Note: the PDK is modified. The flow below ran on ASAP7 with modified .lib files, in which the cells' delays, pin capacitances and power were randomly rescaled. The results are therefore not those of the original ASAP7. The other PDK files (.lef, .gds, wire RC) are unchanged.

### src/rtl/baud_detect.sv
// baud_detect: auto-baud detector. Times the falling edges of a 0x55 sync
// character on rx, derives the bit period and maps it to rate code 1..5.
// Optional macro BAUD_DETECT_GLITCH_FILTER_EN adds a 4-cycle stability filter
// on the synchronised rx level before edge detection.
module baud_detect #(
   parameter int IDLE_CYCLES = 20000,
   parameter int MAX_SPAN    = 100000,
   parameter int CNT_W       = 17
) (
   input  logic        clk,
   input  logic        rst,
   input  logic        rx,
   input  logic        det_start,
   output logic        busy,
   output logic        det_done,
   output logic        det_err,
   output logic [3:0]  baud_code,
   output logic [15:0] bit_period
);

   localparam logic [CNT_W-1:0] L_IDLE_END = CNT_W'(IDLE_CYCLES - 1);
   localparam logic [CNT_W-1:0] L_MAX      = CNT_W'(MAX_SPAN);

   typedef enum logic [2:0] {
      S_IDLE, S_WAIT_IDLE, S_WAIT_START, S_MEASURE, S_CLASSIFY
   } state_t;

   state_t             r_state, w_state_nxt;
   logic               r_rx_m, r_rx_s, r_lvl_d;
   logic               w_lvl, w_fall;
   logic [CNT_W-1:0]   r_idle_cnt, r_span;
   logic [1:0]         r_fall_cnt;
   logic               w_done_nxt, w_err_nxt;
   logic [CNT_W-1:0]   w_p, w_nom, w_diff;
   logic [3:0]         w_code;
   logic               w_inband, w_ok;

   // two-flop synchroniser for the asynchronous line, plus delayed level for edges
   always_ff @(posedge clk) begin
      if (rst) begin
         r_rx_m  <= 1'b1;
         r_rx_s  <= 1'b1;
         r_lvl_d <= 1'b1;
      end else begin
         r_rx_m  <= rx;
         r_rx_s  <= r_rx_m;
         r_lvl_d <= w_lvl;
      end
   end

`ifdef BAUD_DETECT_GLITCH_FILTER_EN
   logic       r_flt;
   logic [1:0] r_flt_cnt;

   // level follows rx_s only after 4 consecutive cycles at the new value;
   // every edge is delayed equally so the measured span is unaffected
   always_ff @(posedge clk) begin
      if (rst) begin
         r_flt     <= 1'b1;
         r_flt_cnt <= 2'd0;
      end else if (r_rx_s == r_flt) begin
         r_flt_cnt <= 2'd0;
      end else if (r_flt_cnt == 2'd3) begin
         r_flt     <= r_rx_s;
         r_flt_cnt <= 2'd0;
      end else begin
         r_flt_cnt <= r_flt_cnt + 2'd1;
      end
   end

   assign w_lvl = r_flt;
`else
   assign w_lvl = r_rx_s;
`endif

   assign w_fall = r_lvl_d & ~w_lvl;
   assign busy   = (r_state != S_IDLE);

   // span covers 8 bit periods, so the period is span/8 (truncating)
   assign w_p = r_span >> 3;

   // nearest-rate banding and the +/-6.25% tolerance window around the nominal
   always_comb begin
      w_code   = 4'd5;
      w_nom    = CNT_W'(867);
      w_inband = 1'b1;
      if      (w_p >= CNT_W'(7813)) begin w_code = 4'd1; w_nom = CNT_W'(10417); end
      else if (w_p >= CNT_W'(3907)) begin w_code = 4'd2; w_nom = CNT_W'(5209);  end
      else if (w_p >= CNT_W'(2171)) begin w_code = 4'd3; w_nom = CNT_W'(2605);  end
      else if (w_p >= CNT_W'(1302)) begin w_code = 4'd4; w_nom = CNT_W'(1737);  end
      else if (w_p >= CNT_W'(650))  begin w_code = 4'd5; w_nom = CNT_W'(867);   end
      else                                w_inband = 1'b0;
      w_diff = (w_p >= w_nom) ? (w_p - w_nom) : (w_nom - w_p);
      w_ok   = w_inband && (w_diff <= (w_nom >> 4));
   end

   // state register
   always_ff @(posedge clk) begin
      if (rst) r_state <= S_IDLE;
      else     r_state <= w_state_nxt;
   end

   // next-state and result strobes
   always_comb begin
      w_state_nxt = r_state;
      w_done_nxt  = 1'b0;
      w_err_nxt   = 1'b0;
      case (r_state)
         S_IDLE:       if (det_start) w_state_nxt = S_WAIT_IDLE;
         S_WAIT_IDLE:  if (w_lvl && r_idle_cnt == L_IDLE_END) w_state_nxt = S_WAIT_START;
         S_WAIT_START: if (w_fall) w_state_nxt = S_MEASURE;
         S_MEASURE: begin
            if (w_fall && r_fall_cnt == 2'd3) begin
               w_state_nxt = S_CLASSIFY;
            end else if (r_span == L_MAX) begin
               w_err_nxt   = 1'b1;
               w_state_nxt = S_IDLE;
            end
         end
         S_CLASSIFY: begin
            w_done_nxt  = w_ok;
            w_err_nxt   = ~w_ok;
            w_state_nxt = S_IDLE;
         end
         default: w_state_nxt = S_IDLE;
      endcase
   end

   // counters, span latch and held results
   always_ff @(posedge clk) begin
      if (rst) begin
         r_idle_cnt <= '0;
         r_span     <= '0;
         r_fall_cnt <= 2'd0;
         det_done   <= 1'b0;
         det_err    <= 1'b0;
         baud_code  <= 4'd5;
         bit_period <= 16'd0;
      end else begin
         det_done <= w_done_nxt;
         det_err  <= w_err_nxt;
         case (r_state)
            S_IDLE: begin
               r_idle_cnt <= '0;
               r_span     <= '0;
               r_fall_cnt <= 2'd0;
            end
            S_WAIT_IDLE: r_idle_cnt <= w_lvl ? r_idle_cnt + 1'b1 : '0;
            S_WAIT_START: begin
               r_fall_cnt <= 2'd0;
               if (w_fall) r_span <= CNT_W'(1);
            end
            S_MEASURE: begin
               if (w_fall) r_fall_cnt <= r_fall_cnt + 2'd1;
               // the 4th falling edge freezes span at exactly 8 bit periods
               if (!(w_fall && r_fall_cnt == 2'd3)) r_span <= r_span + 1'b1;
            end
            S_CLASSIFY: begin
               if (w_ok) begin
                  baud_code  <= w_code;
                  bit_period <= 16'(w_p);
               end
            end
            default: ;
         endcase
      end
   end

endmodule
### config.mk
export PLATFORM = asap7
export DESIGN_NAME = baud_detect
export DESIGN_NICKNAME = d
export VERILOG_FILES = /design/src/rtl/baud_detect.sv
export SDC_FILE = /design/constraint.sdc
export NUM_CORES = 1
export LEC_CHECK = 0
export ABC_AREA = 1
export BC_NLDM_LIB_FILES = /design/modified/asap7sc7p5t_AO_RVT_FF_nldm_211120.lib /design/modified/asap7sc7p5t_INVBUF_RVT_FF_nldm_220122.lib /design/modified/asap7sc7p5t_OA_RVT_FF_nldm_211120.lib /design/modified/asap7sc7p5t_SIMPLE_RVT_FF_nldm_211120.lib /design/modified/asap7sc7p5t_SEQ_RVT_FF_nldm_220123.lib
export BUFFER_PORTS_ARGS = -buffer_cell BUFx4_ASAP7_75t_R
export CORE_UTILIZATION = 55
export CORNER = BC
export DETAILED_ROUTE_END_ITERATION = 10
export PLACE_DENSITY = 0.79
export SKIP_LAST_GASP = 1
export SLEW_MARGIN = 20
export SYNTH_ARGS = -nofsm -noshare
export SYNTH_HDL_FRONTEND = slang
export SYNTH_SLANG_ARGS = --single-unit
### constraint.sdc
# times in ps, capacitances in fF
create_clock -name clk -period 430 [get_ports clk]
set_input_delay 43 -clock clk [delete_from_list [all_inputs] [get_ports clk]]
set_output_delay 43 -clock clk [all_outputs]
set_load 2 [all_outputs]
### asap7_excerpts/config.mk
# From asap7/config.mk (excerpt)
# The design's config.mk overrides what is set with ?=.
export DONT_USE_CELLS          = *x1p*_ASAP7* *xp*_ASAP7*
export DONT_USE_CELLS          += SDF* ICG*
export IO_PLACER_H             ?= M4
export IO_PLACER_V             ?= M5
export PLACE_DENSITY ?= 0.60
export MIN_ROUTING_LAYER       ?= M2
export MIN_CLK_ROUTING_LAYER   ?= M4
export MAX_ROUTING_LAYER       ?= M7
### asap7_excerpts/tech.lef
# From asap7/lef/asap7_tech_1x_201209.lef (excerpt)
LAYER M1
  TYPE ROUTING ;
  DIRECTION VERTICAL ;
  PITCH 0.036 ;
  WIDTH 0.018 ;
END M1
LAYER M2
  TYPE ROUTING ;
  DIRECTION HORIZONTAL ;
  WIDTH 0.018 ;
  PITCH 0.045 0.036 ;
END M2
LAYER M3
  TYPE ROUTING ;
  DIRECTION VERTICAL ;
  PITCH 0.036 ;
  WIDTH 0.018 ;
END M3
LAYER M4
  TYPE ROUTING ;
  DIRECTION HORIZONTAL ;
  PITCH 0.048 ;
  WIDTH 0.024 ;
END M4
LAYER M5
  TYPE ROUTING ;
  DIRECTION VERTICAL ;
  PITCH 0.048 ;
  WIDTH 0.024 ;
END M5
LAYER M6
  TYPE ROUTING ;
  DIRECTION HORIZONTAL ;
  PITCH 0.064 ;
  WIDTH 0.032 ;
END M6
LAYER M7
  TYPE ROUTING ;
  DIRECTION VERTICAL ;
  PITCH 0.064 ;
  WIDTH 0.032 ;
  TYPE ROUTING ;
  DIRECTION VERTICAL ;
END M7
# From asap7/lef/asap7sc7p5t_28_R_1x_220121a.lef (excerpt)
SITE asap7sc7p5t
  CLASS CORE ;
  SIZE 0.054 BY 0.270 ;
END asap7sc7p5t
### asap7_excerpts/setRC.tcl
# From asap7/setRC.tcl (excerpt)
# kohm/um and fF/um, for estimates until the routed wires are extracted.
set_layer_rc -layer M2 -resistance 4.62311E-02 -capacitance 1.84542E-01
set_layer_rc -layer M3 -resistance 3.63251E-02 -capacitance 1.53955E-01
set_layer_rc -layer M4 -resistance 2.03083E-02 -capacitance 1.89434E-01
set_layer_rc -layer M5 -resistance 1.93005E-02 -capacitance 1.71593E-01
set_layer_rc -layer M6 -resistance 1.18619E-02 -capacitance 1.76146E-01
set_layer_rc -layer M7 -resistance 1.25311E-02 -capacitance 1.47030E-01
set_wire_rc -signal -resistance 3.23151E-02 -capacitance 1.73323E-01
set_wire_rc -clock -resistance 5.13971E-02 -capacitance 1.44549E-01
### asap7_excerpts/modified/cells.lib
/* Modified .lib (not the original ASAP7 values) */
/* Excerpt of the modified library that the flow read. It holds, for a selection of cell families,
   the type with the most instances after synthesis. Some cells of the worst setup path after layout
   are included. Some of that path's arcs have their delay table, with only the index points near
   the path's slews and loads. Where several tables fit an arc's edges, the slowest sets its delay;
   tables that set no delay on this path are left out. Further tables are examples, with their first
   few index points only. All files have the units and conditions of the first. Other cells,
   attributes and tables are omitted. */
/* /design/modified/asap7sc7p5t_AO_RVT_FF_nldm_211120.lib (modified) */
library (asap7sc7p5t_AO_RVT_FF_nldm_211120) {
  delay_model : table_lookup;
  capacitive_load_unit (1,ff);
  leakage_power_unit : "1pW";
  time_unit : "1ps";
  voltage_unit : "1V";
  input_threshold_pct_fall : 50;
  input_threshold_pct_rise : 50;
  nom_voltage : 0.77;
  output_threshold_pct_fall : 50;
  output_threshold_pct_rise : 50;
  slew_lower_threshold_pct_fall : 10;
  slew_lower_threshold_pct_rise : 10;
  slew_upper_threshold_pct_fall : 90;
  slew_upper_threshold_pct_rise : 90;
  lu_table_template (delay_template_7x7_x1) {
    variable_1 : input_net_transition;
    variable_2 : total_output_net_capacitance;
  }
  power_lut_template (power_template_7x7_x1) {
    variable_1 : input_transition_time;
    variable_2 : total_output_net_capacitance;
  }
  cell (AOI21x1_ASAP7_75t_R) {
    area : 0.11664;
    leakage_power () {
      value : 63.0182;
    }
    pin (Y) {
      direction : output;
      function : "(!A1 * !B) + (!A2 * !B)";
      max_capacitance : 23.04;
      timing () {
        related_pin : "A2";
        timing_sense : negative_unate;
        timing_type : combinational;
        cell_fall (delay_template_7x7_x1) {
          index_1 ("10, 20, 40");
          index_2 ("0.72, 1.44, 2.88");
          values ( \
            "4.64252, 5.70341, 7.67338", \
            "5.53219, 6.73142, 8.91629", \
            "6.71849, 8.2284, 10.7688" \
          );
        }
      }
      internal_power () {
        related_pin : "B";
        when : "(!A1 * !A2)";
        rise_power (power_template_7x7_x1) {
          index_1 ("5, 10, 20");
          index_2 ("0.36, 0.72, 1.44");
          values ( \
            "0.457968, 0.464711, 0.471718", \
            "0.450261, 0.454002, 0.4606", \
            "0.456246, 0.457584, 0.459986" \
          );
        }
      }
    }
    pin (A1) {
      direction : input;
      capacitance : 1.14061;
    }
    pin (A2) {
      direction : input;
      capacitance : 1.00259;
    }
    pin (B) {
      direction : input;
      capacitance : 1.14229;
    }
  }
}
/* /design/modified/asap7sc7p5t_INVBUF_RVT_FF_nldm_220122.lib (modified) */
library (asap7sc7p5t_INVBUF_RVT_FF_nldm_211120) {
  lu_table_template (delay_template_7x7_x1) {
    variable_1 : input_net_transition;
    variable_2 : total_output_net_capacitance;
  }
  cell (BUFx2_ASAP7_75t_R) {
    area : 0.0729;
    leakage_power () {
      value : 51.3174;
    }
    pin (Y) {
      direction : output;
      function : "A";
      max_capacitance : 92.16;
    }
    pin (A) {
      direction : input;
      capacitance : 0.559731;
    }
  }
  cell (BUFx3_ASAP7_75t_R) {
    area : 0.08748;
    pin (Y) {
      direction : output;
      function : "A";
      max_capacitance : 92.16;
      timing () {
        related_pin : "A";
        timing_sense : positive_unate;
        timing_type : combinational;
        cell_rise (delay_template_7x7_x1) {
          index_1 ("40, 80");
          index_2 ("5.76, 11.52, 23.04");
          values ( \
            "15.8799, 19.4152, 26.1747", \
            "19.0535, 22.6022, 29.4023" \
          );
        }
      }
    }
    pin (A) {
      direction : input;
      capacitance : 0.672708;
    }
  }
  cell (INVx1_ASAP7_75t_R) {
    area : 0.04374;
    leakage_power () {
      value : 33.5947;
    }
    pin (Y) {
      direction : output;
      function : "!A";
      max_capacitance : 46.08;
      timing () {
        related_pin : "A";
        timing_sense : negative_unate;
        timing_type : combinational;
        cell_fall (delay_template_7x7_x1) {
          index_1 ("5, 10, 20, 40, 80, 160");
          index_2 ("0.72, 1.44, 2.88, 5.76");
          values ( \
            "3.28549, 4.46515, 6.81054, 11.4794", \
            "4.1373, 5.5557, 7.95879, 12.5822", \
            "5.20898, 7.11214, 10.0512, 14.8744", \
            "6.54571, 9.11169, 13.086, 19.0749", \
            "8.12427, 11.5675, 16.8147, 24.9388", \
            "9.83066, 14.4234, 21.464, 32.0906" \
          );
        }
      }
    }
    pin (A) {
      direction : input;
      capacitance : 0.663205;
    }
  }
}
/* /design/modified/asap7sc7p5t_OA_RVT_FF_nldm_211120.lib (modified) */
library (asap7sc7p5t_OA_RVT_FF_nldm_211120) {
  lu_table_template (delay_template_7x7_x1) {
    variable_1 : input_net_transition;
    variable_2 : total_output_net_capacitance;
  }
  cell (OA21x2_ASAP7_75t_R) {
    area : 0.10206;
    leakage_power () {
      value : 98.2662;
    }
    pin (Y) {
      direction : output;
      function : "(A1 * B) + (A2 * B)";
      max_capacitance : 92.16;
      timing () {
        related_pin : "A1";
        timing_sense : positive_unate;
        timing_type : combinational;
        cell_rise (delay_template_7x7_x1) {
          index_1 ("5, 10, 20");
          index_2 ("1.44, 2.88, 5.76");
          values ( \
            "18.6205, 21.6333, 26.7939", \
            "20.3604, 23.3739, 28.5305", \
            "23.6963, 26.6787, 31.8248" \
          );
        }
      }
    }
    pin (A1) {
      direction : input;
      capacitance : 0.60599;
    }
    pin (A2) {
      direction : input;
      capacitance : 0.63552;
    }
    pin (B) {
      direction : input;
      capacitance : 0.623595;
    }
  }
}
/* /design/modified/asap7sc7p5t_SIMPLE_RVT_FF_nldm_211120.lib (modified) */
library (asap7sc7p5t_SIMPLE_RVT_FF_nldm_250407) {
  lu_table_template (delay_template_7x7) {
    variable_1 : input_net_transition;
    variable_2 : total_output_net_capacitance;
  }
  power_lut_template (power_template_7x7) {
    variable_1 : input_transition_time;
    variable_2 : total_output_net_capacitance;
  }
  cell (AND3x1_ASAP7_75t_R) {
    area : 0.08748;
    cell_leakage_power : 61.903;
    leakage_power () {
      value : 61.903;
    }
    pin (Y) {
      direction : output;
      function : "(A * B * C)";
      max_capacitance : 46.08;
      timing () {
        related_pin : "A";
        timing_sense : positive_unate;
        timing_type : combinational;
        cell_rise (delay_template_7x7) {
          index_1 ("5, 10");
          index_2 ("0.72, 1.44");
          values ( \
            "12.6672, 14.7259", \
            "13.677, 15.7243" \
          );
        }
      }
    }
    pin (A) {
      direction : input;
      capacitance : 0.476925;
    }
    pin (B) {
      direction : input;
      capacitance : 0.447086;
    }
    pin (C) {
      direction : input;
      capacitance : 0.471154;
    }
  }
  cell (FAx1_ASAP7_75t_R) {
    area : 0.20412;
    pin (CON) {
      direction : output;
      function : "(!A * !B) + (!A * !CI) + (!B * !CI)";
      max_capacitance : 46.08;
      timing () {
        related_pin : "B";
        timing_sense : negative_unate;
        timing_type : combinational;
        when : "(!A * CI)";
        cell_rise (delay_template_7x7) {
          index_1 ("10, 20, 40");
          index_2 ("2.88, 5.76");
          values ( \
            "31.3498, 48.0631", \
            "34.7439, 51.5518", \
            "41.8001, 58.6673" \
          );
        }
      }
    }
    pin (SN) {
      direction : output;
      function : "(A * B * !CI) + (A * !B * CI) + (!A * B * CI) + (!A * !B * !CI)";
      max_capacitance : 46.08;
    }
    pin (A) {
      direction : input;
      capacitance : 2.00241;
    }
    pin (B) {
      direction : input;
      capacitance : 2.19714;
    }
    pin (CI) {
      direction : input;
      capacitance : 1.61826;
    }
  }
  cell (MAJx2_ASAP7_75t_R) {
    area : 0.13122;
    cell_leakage_power : 95.3158;
    leakage_power () {
      value : 95.3158;
    }
    pin (Y) {
      direction : output;
      function : "(A * B) + (A * C) + (B * C)";
      max_capacitance : 92.16;
    }
    pin (A) {
      direction : input;
      capacitance : 0.646887;
    }
    pin (B) {
      direction : input;
      capacitance : 1.22569;
    }
    pin (C) {
      direction : input;
      capacitance : 1.05552;
    }
  }
  cell (NAND2x1_ASAP7_75t_R) {
    area : 0.08748;
    cell_leakage_power : 56.2276;
    leakage_power () {
      value : 56.2276;
    }
    pin (Y) {
      direction : output;
      function : "(!A) + (!B)";
      max_capacitance : 46.08;
      timing () {
        related_pin : "B";
        timing_sense : negative_unate;
        timing_type : combinational;
        cell_rise (delay_template_7x7) {
          index_1 ("10, 20, 40");
          index_2 ("0.72, 1.44, 2.88, 5.76");
          values ( \
            "8.6623, 11.0072, 15.4181, 24.0087", \
            "11.1513, 14.2524, 19.1639, 27.7704", \
            "14.796, 18.8589, 25.3068, 35.394" \
          );
        }
      }
    }
    pin (A) {
      direction : input;
      capacitance : 0.755286;
    }
    pin (B) {
      direction : input;
      capacitance : 0.756385;
    }
  }
  cell (NOR2x1_ASAP7_75t_R) {
    area : 0.08748;
    cell_leakage_power : 47.7078;
    leakage_power () {
      value : 47.7078;
    }
    pin (Y) {
      direction : output;
      function : "(!A * !B)";
      max_capacitance : 46.08;
      timing () {
        related_pin : "B";
        timing_sense : negative_unate;
        timing_type : combinational;
        cell_fall (delay_template_7x7) {
          index_1 ("10, 20, 40, 80");
          index_2 ("0.72, 1.44, 2.88, 5.76");
          values ( \
            "5.60405, 7.16713, 9.93757, 15.3101", \
            "6.96013, 9.02694, 12.3321, 17.7839", \
            "8.7818, 11.4684, 15.8058, 22.5577", \
            "11.1917, 14.7263, 20.4283, 29.3734" \
          );
        }
      }
      internal_power () {
        related_pin : "B";
        rise_power (power_template_7x7) {
          index_1 ("5, 10");
          index_2 ("0.72, 1.44, 2.88");
          values ( \
            "0.629399, 0.643945, 0.655643", \
            "0.613227, 0.62529, 0.641186" \
          );
        }
      }
    }
    pin (A) {
      direction : input;
      capacitance : 0.81708;
    }
    pin (B) {
      direction : input;
      capacitance : 0.828143;
    }
  }
  cell (OR4x1_ASAP7_75t_R) {
    area : 0.10206;
    cell_leakage_power : 49.8518;
    leakage_power () {
      value : 49.8518;
    }
    pin (Y) {
      direction : output;
      function : "(A) + (B) + (C) + (D)";
      max_capacitance : 46.08;
      timing () {
        related_pin : "A";
        timing_sense : positive_unate;
        timing_type : combinational;
        cell_rise (delay_template_7x7) {
          index_1 ("5, 10");
          index_2 ("0.72, 1.44, 2.88");
          values ( \
            "8.35735, 10.0829, 13.3191", \
            "9.55147, 11.2791, 14.5248" \
          );
        }
      }
    }
    pin (A) {
      direction : input;
      capacitance : 0.433574;
    }
    pin (B) {
      direction : input;
      capacitance : 0.405006;
    }
    pin (C) {
      direction : input;
      capacitance : 0.40414;
    }
    pin (D) {
      direction : input;
      capacitance : 0.416092;
    }
  }
  cell (TIELOx1_ASAP7_75t_R) {
    area : 0.04374;
    cell_leakage_power : 1.00285;
    leakage_power () {
      value : 1.00285;
    }
    pin (L) {
      direction : output;
      function : "0";
    }
  }
  cell (XOR2x2_ASAP7_75t_R) {
    area : 0.16038;
    cell_leakage_power : 93.0548;
    leakage_power () {
      value : 93.0548;
    }
    pin (Y) {
      direction : output;
      function : "(A * !B) + (!A * B)";
      max_capacitance : 92.16;
      timing () {
        related_pin : "A";
        timing_sense : non_unate;
        timing_type : combinational;
        cell_rise (delay_template_7x7) {
          index_1 ("5, 10, 20");
          index_2 ("1.44, 2.88");
          values ( \
            "15.0214, 16.7025", \
            "15.9756, 17.6594", \
            "17.635, 19.3203" \
          );
        }
      }
    }
    pin (A) {
      direction : input;
      capacitance : 0.866369;
    }
    pin (B) {
      direction : input;
      capacitance : 0.941114;
    }
  }
}
/* /design/modified/asap7sc7p5t_SEQ_RVT_FF_nldm_220123.lib (modified) */
library (asap7sc7p5t_SEQ_RVT_FF_nldm_220123) {
  lu_table_template (delay_template_7x7) {
    variable_1 : input_net_transition;
    variable_2 : total_output_net_capacitance;
  }
  power_lut_template (passive_power_template_7x1) {
    variable_1 : input_transition_time;
  }
  cell (DFFHQNx1_ASAP7_75t_R) {
    area : 0.2916;
    leakage_power () {
      value : 141.656;
    }
    pin (QN) {
      direction : output;
      function : "IQN";
      max_capacitance : 46.08;
      timing () {
        related_pin : "CLK";
        timing_sense : non_unate;
        timing_type : rising_edge;
        cell_rise (delay_template_7x7) {
          index_1 ("5, 10, 20, 40");
          index_2 ("2.88, 5.76, 11.52");
          values ( \
            "42.1076, 51.133, 66.9317", \
            "43.6315, 52.6772, 68.4889", \
            "46.204, 55.2309, 71.0283", \
            "49.8769, 58.9027, 74.7" \
          );
        }
      }
    }
    pin (CLK) {
      direction : input;
      capacitance : 0.50635;
      internal_power () {
        when : "(!D * !QN)";
        fall_power (passive_power_template_7x1) {
          index_1 ("5, 10");
          values ( \
            "0.729938, 0.724046" \
          );
        }
      }
    }
    pin (D) {
      direction : input;
      capacitance : 0.602709;
    }
    ff (IQN,IQNN) {
      clocked_on : "CLK";
      next_state : "!D";
    }
  }
}
The following results are with the modified .lib, not the original.
Word-level counts from Yosys, hierarchy flattened

Index checks and enable logic that the tools add are counted.

Equality and inequality tests: 13
Reductions and logical operators: 14
Multiplexer cells: 30
Magnitude comparators: 7
Add/subtract/negate cells: 5
Bitwise gates (word level): 4

Operator list:

| operator                                                            | count |
|---|---|
| 2-to-1 mux 17 bit                                                   | 4 |
| one-hot mux 17 bit (3 select lines)                                 | 1 |
| adder 17 x 1 -> 17 bit, second input constant                       | 2 |
| one-hot mux 17 bit (2 select lines)                                 | 1 |
| greater-or-equal comparator 14 x 12 -> 1 bit, second input constant | 2 |
| 2-to-1 mux 3 bit                                                    | 8 |
| == test 17 x 15 -> 1 bit, second input constant                     | 1 |
| == test 17 bit, second input constant                               | 1 |
| greater-or-equal comparator 14 x 17 -> 1 bit                        | 1 |
| <= comparator 17 x 13 -> 1 bit                                      | 1 |
| subtractor 14 x 17 -> 17 bit                                        | 1 |
| subtractor 17 x 14 -> 17 bit                                        | 1 |
| greater-or-equal comparator 14 x 10 -> 1 bit, second input constant | 1 |
| greater-or-equal comparator 14 x 11 -> 1 bit, second input constant | 1 |
| greater-or-equal comparator 14 x 13 -> 1 bit, second input constant | 1 |
| 2-to-1 mux 14 bit                                                   | 1 |
| 2-to-1 mux 13 bit                                                   | 1 |
| 2-to-1 mux 12 bit                                                   | 1 |
| one-hot mux 3 bit (4 select lines)                                  | 1 |
| 2-to-1 mux 11 bit                                                   | 1 |
| != test 2 bit, second input constant                                | 5 |
| 2-to-1 mux 1 bit                                                    | 8 |
| == test 3 x 2 -> 1 bit, second input constant                       | 2 |
| nonzero test 3 bit                                                  | 2 |
| other kinds (17)                                                    | 24 |

Output and inout port bits: 23
Input port bits: 4
Register bits after elaboration: 62

Logic depth before layout (Yosys ltp)

Depth in word-level cells: 11
Mapped depth: 32
Depth with buffers taken out: 30

Least setup slack after synthesis

Ideal clock, no wire load.

Path type: register to register
Start point: register r_span[11]
End point: register bit_period[11]
Setup slack: 61.4 ps
Data required time: 414.7 ps
Clock period less this slack: 368.6 ps
Stages on the path, launching flop included: 30
Data arrival time: 353.4 ps
Buffers on the path: 1
Path through: DFFHQNx1 NOR2x1 NAND2x1 NOR2x1 AOI21x1 INVx3 NOR2x2 INVx1 FAx1 INVx1 AOI21x1 INVx1 AOI21x1 INVx1 AOI21x1 NOR2x1 INVx2 AOI21x1 AOI21x1 XOR2x2 XOR2x2 NOR3x1 NAND2x1 NAND2x1 AOI21x1 INVx1 AOI21x1 BUFx6f AOI21x1 AOI211x1

Word-level cells in the longest chain between the ends: 10
Elaborated cells between the ends (all ways): 21

Ends and longest elaborated chain:

| element                                              | RTL line | text |
|---|---|---|
| start: declaration                                   | 31       | `logic [CNT_W-1:0] r_idle_cnt, r_span;` |
| start signal: assignment                             | 156      | `if (!(w_fall && r_fall_cnt == 2'd3)) r_span <= r_span + 1'b1;` |
| greater-or-equal comparator 14 x 11 -> 1 bit         | 90       | `else if (w_p >= CNT_W'(1302)) begin w_code = 4'd4; w_nom = CNT_W'(1737); end` |
| 2-to-1 mux 11 bit                                    | 90       |  |
| 2-to-1 mux 12 bit                                    | 89       | `else if (w_p >= CNT_W'(2171)) begin w_code = 4'd3; w_nom = CNT_W'(2605); end` |
| 2-to-1 mux 13 bit                                    | 88       | `else if (w_p >= CNT_W'(3907)) begin w_code = 4'd2; w_nom = CNT_W'(5209); end` |
| 2-to-1 mux 14 bit                                    | 87       | `if (w_p >= CNT_W'(7813)) begin w_code = 4'd1; w_nom = CNT_W'(10417); end` |
| subtractor 17 x 14 -> 17 bit (tied with other cells) | 93       | `w_diff = (w_p >= w_nom) ? (w_p - w_nom) : (w_nom - w_p);` |
| 2-to-1 mux 17 bit                                    | 93       |  |
| <= comparator 17 x 13 -> 1 bit                       | 94       | `w_ok = w_inband && (w_diff <= (w_nom >> 4));` |
| logical AND 1 bit (*)                                | 94       |  |
| AND reduction 2 bit (no source line) (*)             | -        |  |
| end signal: assignment                               | 161      | `bit_period <= 16'(w_p);` |
| end: declaration                                     | 18       | `output logic [15:0] bit_period` |

Every way passes the cells marked *; elsewhere a longest branch is shown, timed or not.
A chain may end at the register's enable or synchronous reset.

Worst setup path after layout

Start point: register r_span[12]
End point: register bit_period[11]

The elaborated chain is that of the path after synthesis.

Use of the excerpt's cells after synthesis

Cells by type:

| cell type                     | count | total area (µm²) |
|---|---|---|
| INVx1                         | 131   | 5.730 |
| NOR2x1                        | 98    | 8.573 |
| AOI21x1                       | 76    | 8.865 |
| DFFHQNx1                      | 61    | 17.788 |
| NAND2x1                       | 39    | 3.412 |
| AND3x1                        | 31    | 2.712 |
| XOR2x2                        | 29    | 4.651 |
| OA21x2                        | 27    | 2.756 |
| BUFx2                         | 8     | 0.583 |
| BUFx3                         | 6     | 0.525 |
| OR4x1                         | 4     | 0.408 |
| MAJx2                         | 3     | 0.394 |
| FAx1                          | 2     | 0.408 |
| TIELOx1                       | 1     | 0.044 |
| types not in the excerpt (25) | 130   | 16.927 |
| all cells                     | 646   | 73.775 |

Cell delays on the worst setup path of the routed design

Loads are pin plus wire capacitance. Wire resistance can move a delay away from a plain table lookup.

Path type: register to register
Clock arrival at the launching flip-flop: 29.9 ps

Arc by arc:

| cell type      | arc     | edge in and out | input wire delay (ps) | slew at the input (ps) | load capacitance (fF) | arc delay (ps) | arrival at the output (ps) |
|---|---|---|---|---|---|---|---|
| DFFHQNx1       | CLK->QN | rise->rise      | 0.0                   | 10.5                   | 5.35                  | 51.3           | 81.1 |
| NOR2x1         | B->Y    | rise->fall      | 0.4                   | 40.6                   | 2.49                  | 14.6           | 96.1 |
| NAND2x1        | B->Y    | fall->rise      | 0.2                   | 17.6                   | 1.54                  | 13.8           | 110.1 |
| NOR2x1         | B->Y    | rise->fall      | 0.2                   | 17.1                   | 1.34                  | 8.2            | 118.4 |
| AOI21x1        | A2->Y   | fall->rise      | 0.2                   | 11.7                   | 7.15                  | 16.7           | 135.3 |
| INVx3          | A->Y    | rise->fall      | 0.7                   | 32.2                   | 5.08                  | 8.7            | 144.7 |
| NOR2x2         | B->Y    | fall->rise      | 0.3                   | 11.6                   | 5.45                  | 10.5           | 155.5 |
| INVx1          | A->Y    | rise->fall      | 0.4                   | 16.3                   | 3.33                  | 9.9            | 165.8 |
| FAx1           | B->CON  | fall->rise      | 0.2                   | 14.1                   | 3.00                  | 33.4           | 199.4 |
| INVx1          | A->Y    | rise->fall      | 0.2                   | 55.2                   | 1.19                  | 9.0            | 208.5 |
| AOI21x1        | B->Y    | fall->rise      | 0.1                   | 11.8                   | 2.02                  | 8.7            | 217.3 |
| INVx1          | A->Y    | rise->fall      | 0.1                   | 11.9                   | 1.07                  | 5.0            | 222.5 |
| [5 not listed] | -       | -               | -                     | -                      | -                     | -              | - |
| AOI21x1        | A2->Y   | rise->fall      | 2.1                   | 38.8                   | 1.17                  | 7.5            | 287.4 |
| XOR2x2         | A->Y    | fall->rise      | 0.1                   | 12.4                   | 1.81                  | 16.8           | 304.3 |
| XOR2x2         | A->Y    | rise->rise      | 0.1                   | 6.5                    | 1.92                  | 15.8           | 320.3 |
| NOR3x1         | C->Y    | rise->fall      | 0.1                   | 6.7                    | 2.08                  | 10.6           | 331.0 |
| NAND2x1        | B->Y    | fall->rise      | 0.2                   | 14.6                   | 0.85                  | 10.3           | 341.4 |
| NAND2x1        | B->Y    | rise->fall      | 0.1                   | 11.1                   | 1.10                  | 8.1            | 349.6 |
| AOI21x1        | A2->Y   | fall->rise      | 0.1                   | 10.0                   | 1.59                  | 7.4            | 357.1 |
| INVx1          | A->Y    | rise->fall      | 0.1                   | 9.9                    | 1.12                  | 4.9            | 362.0 |
| AOI21x1        | A2->Y   | fall->rise      | 0.1                   | 5.8                    | 11.41                 | 22.8           | 384.9 |
| BUFx3          | A->Y    | rise->rise      | 1.4                   | 49.8                   | 10.46                 | 18.3           | 404.6 |
| AOI21x1        | A2->Y   | rise->fall      | 2.4                   | 19.3                   | 1.14                  | 6.1            | 413.2 |
| AOI211x1       | C->Y    | fall->rise      | 0.1                   | 17.9                   | 0.78                  | 8.1            | 421.4 |

Data arrival time: 421.5 ps
Data required time: 450.5 ps
Setup slack: 29.1 ps

The following results are with the modified .lib, not the original.
==> reports/results.tsv <==
stage	metric	value	unit
logic_synthesis	number of library cell types mapped by synthesis	39	
power	fraction of power consumed by the clock network	37.4	%
setup_path	arrival time of data at the critical path endpoint	421	ps
floorplan	CORE AREA	130.4	µm²
timing	maximum clock rate	2494	MHz
setup_path	kind of critical path	reg2reg	
floorplan	FP Rows	42	
timing	Fin Setup TNS	0	ps
timing	number of failing setup endpoints in the final timing report	0	
layout	Reg area	17.79	µm²
status	outcome	complete, no violations	
hold_path	type of the most critical hold path	in2reg	
setup_path	Startpoint Class	flip-flop	
drt	wire length reported by the detailed router	1415	µm
setup_path	critical path required time	451	ps
drt	vias per cell	6.848	
floorplan	horizontal die dimension	13.58	µm
power	register share of total power	39.2	%
layout	area used by multi-input combinational logic	47.40	µm²
global_route	overall fraction of global-route tracks in use	9.864	%
clock_tree	Sinks on Clock Net	61	
setup_path	nature of the critical path endpoint	flip-flop	
global_route	global-route wire length before repair	2326	µm
logic_synthesis	top-count cell post-synth	INVx1_ASAP7_75t_R	
logic_synthesis	ys async rst share	0	%
logic_synthesis	area share of the largest cell type after synthesis	24.11	%
clock_tree	clock insertion delay at the later pin of the skew report	30	ps
global_route	maximum number of pins on one net before global-route repair	31	
logic_synthesis	Synth Area per Inst	0.1142	µm²
drt	initial drt markers	79	
power	power density over the cells	7503	nW/µm²
power	cell internal power dissipation	0.4346	mW
timing	setup repair after global routing missed its margin	no	
setup_path	critical path's most frequent cell	AOI21x1_ASAP7_75t_R	
layout	count of filler cells inserted in the layout	670	
floorplan	full die area	184.4	µm²
logic_synthesis	Yosys top cell by area	DFFHQNx1_ASAP7_75t_R	
placement	Routability Congestion	0.5662	
placement	estimated wirelength of the detail-placed design	1140	µm
timing	count of final hold-check violations	0	
placement	buffers added on ports	23	
global_route	number of global-route vias before repair	4891	
layout	final design area excluding fillers	80.38	µm²
timing	min cycle time layout	400.9	ps
power	leakage power of the design	44.89	nW
logic_synthesis	cell area after technology mapping	73.78	µm²
layout	final core utilization	61.63	%
clock_tree	clock tree from TritonCTS	built	
drt	routed wire length per instance	1.850	µm
floorplan	boundary pin count	27	
power	Sw Ratio	27.92	%
clock_tree	clock edge transition at the registers on the reported setup and hold paths	11	ps
clock_tree	root buf cell	BUFx4_ASAP7_75t_R	
setup_path	max incr delay on CP	51	ps
timing	clock skew	2.193	ps
logic_synthesis	yosys warns	1	
timing	slew margin rel.	61.25	%
logic_synthesis	post-synthesis register bit count	61	
floorplan	Initial Utilization	56.56	%
clock_tree	CTS H-tree depth	3	
clock_tree	post-cts hold buffer count	0	
power	maximum resistive drop on vdd	4.210	mV
drt	antenna violation net count after detailed routing	0	
setup_path	highest fanout seen on the critical path	14	
placement	dpl cell area	77.87	µm²
logic_synthesis	most frequently used flop master after synthesis	DFFHQNx1_ASAP7_75t_R	
flow_run	Max-Cap Viols	0	
clock_tree	number of buffers inserted during clock tree synthesis	9	
global_route	total overflow reported by the global router	0	
logic_synthesis	Synth area leaders	DFFHQNx1_ASAP7_75t_R (24%), AOI21x1_ASAP7_75t_R (12%), NOR2x1_ASAP7_75t_R (12%), INVx1_ASAP7_75t_R (7.8%), XOR2x2_ASAP7_75t_R (6.3%)	
drt	DRC Markers	0	
drt	total vias in the final route	5239	
timing	final cycle utilization of the critical path	93.24	%
layout	Nets	682	
logic_synthesis	Mapped Cells	646	
logic_synthesis	sequential fraction of the synthesis area	24.11	%
clock_tree	post-CTS resize count	0	
power	power share of the combinational group	23.4	%
clock_tree	number of buffers on the longest clock path	2	
logic_synthesis	cell types with the highest counts after synthesis	INVx1_ASAP7_75t_R (131), NOR2x1_ASAP7_75t_R (98), AOI21x1_ASAP7_75t_R (76), DFFHQNx1_ASAP7_75t_R (61), NAND2x1_ASAP7_75t_R (39)	
clock_tree	Post-CTS Repair Setup Buffers	0	
floorplan	height of the die	13.58	µm
timing	slew of the pin with the lowest slew margin	124.0	ps
placement	placement-stage worst setup slack	33.05	ps
timing	Pins Over Slew Limit	0	
layout	share of layout cells above drive strength 1	24.08	%
power	Net Sw Power	0.1684	mW
layout	antenna diode instance count	0	
setup_path	Max stage delay cell, worst path	DFFHQNx1_ASAP7_75t_R	
layout	Layout Area Growth over Synthesis	8.952	%
timing	min setup slack post-route	29.07	ps
drt	detailed-router iteration count before antenna repair	4	
power	Design Power	0.6031	mW
==> cell type report <==
cell class              instances  area share (%)
multi-input cells             421           58.97
tie cells                       3          0.1633
clock inverters                 2          0.2177
clock buffers                  14           2.902
inverters                     142           8.017
repair buffers                 38           4.553
flip-flops and latches         61           22.13
well taps                      84           3.047
==> worst paths after layout <==
check | start | end | slack, ps | cells past startpoint
setup / recovery | r_span[12] | bit_period[11] | 29 | 28
hold / removal | rx | r_rx_m | 19 | 3
setup reg to reg | r_span[12] | bit_period[11] | 29 | 28
hold reg to reg | r_rx_m | r_rx_s | 30 | 1
==> metrics by stage <==
step / cells / hold slack, ps
floorplan: 648 / 29.53
global placement: 749 / 30.00
detailed placement: 749 / 30.45
CTS: 765 / 19.00
global route: 765 / 18.31
finish: 765 / 19.29
==> power by group through the flow <==
stage	Combinational, mW	Clock (mW)	Sequential (mW)
global placement	0.137	0	0.243
finish	0.141	0.226	0.236
CTS	0.141	0.227	0.236
detailed placement	0.139	0	0.243
global route	0.147	0.234	0.237
floorplan	0.123	0	0.242
==> cell usage in the layout (no fill, tap or decap), types with 7 or more instances in the layout <==
cell and n:
DFFHQNx1_ASAP7_75t_R 61, BUFx3_ASAP7_75t_R 15, AOI21x1_ASAP7_75t_R 76, AOI211x1_ASAP7_75t_R 18, NOR3x1_ASAP7_75t_R 10, XOR2x2_ASAP7_75t_R 29
OA211x2_ASAP7_75t_R 16, OA21x2_ASAP7_75t_R 27, AOI22x1_ASAP7_75t_R 10, BUFx4_ASAP7_75t_R 32, INVx1_ASAP7_75t_R 131, AND2x2_ASAP7_75t_R 11
AO21x1_ASAP7_75t_R 12, NOR2x2_ASAP7_75t_R 8, NAND2x1_ASAP7_75t_R 39, NOR2x1_ASAP7_75t_R 98, INVx2_ASAP7_75t_R 7, AND3x1_ASAP7_75t_R 31
==> cell families (layout without fill, tap and decap cells) <==
family / Yosys count / count (layout) / share of synthesized area, %
AND/OR/NAND/NOR: 214 / 214 / 27.91
AO/OA/AOI/OAI: 170 / 170 / 28.26
buffers and inverters: 163 / 196 / 11.58
flip-flops: 61 / 61 / 24.11
other: 1 / 3 / 0.05929
XOR/XNOR: 32 / 32 / 6.996
adder cells (fa/ha/maj): 5 / 5 / 1.087
==> critical path: cells and delay by family, from the launching register on <==
family | cells | cell delay (ps)
flip-flops | 1 | 51
adder cells (fa/ha/maj) | 1 | 33
buffers and inverters | 7 | 64
XOR/XNOR | 2 | 33
AO/OA/AOI/OAI | 9 | 92
AND/OR/NAND/NOR | 9 | 107
==> registers in the layout (all words and copies together) (netlist names) <==
register    flops
det_err         1
baud_code       3
r_rx_m          1
det_done        1
r_span         17
r_idle_cnt     17
r_fall_cnt      2
bit_period     14
r_lvl_d         1
r_state         3
r_rx_s          1
==> routing by layer <==
layer / track usage (%) / vias to the layer above / wire [µm]
M3: 21.18 / 248 / 740
M6: 0 / 0 / 0
M1: - / 2124 / -
M2: 21.50 / 2827 / 534
M4: 2.483 / 40 / 106
M7: 0 / - / 0
M5: 2.480 / 0 / 34
Power figures use the tool's default switching activity.
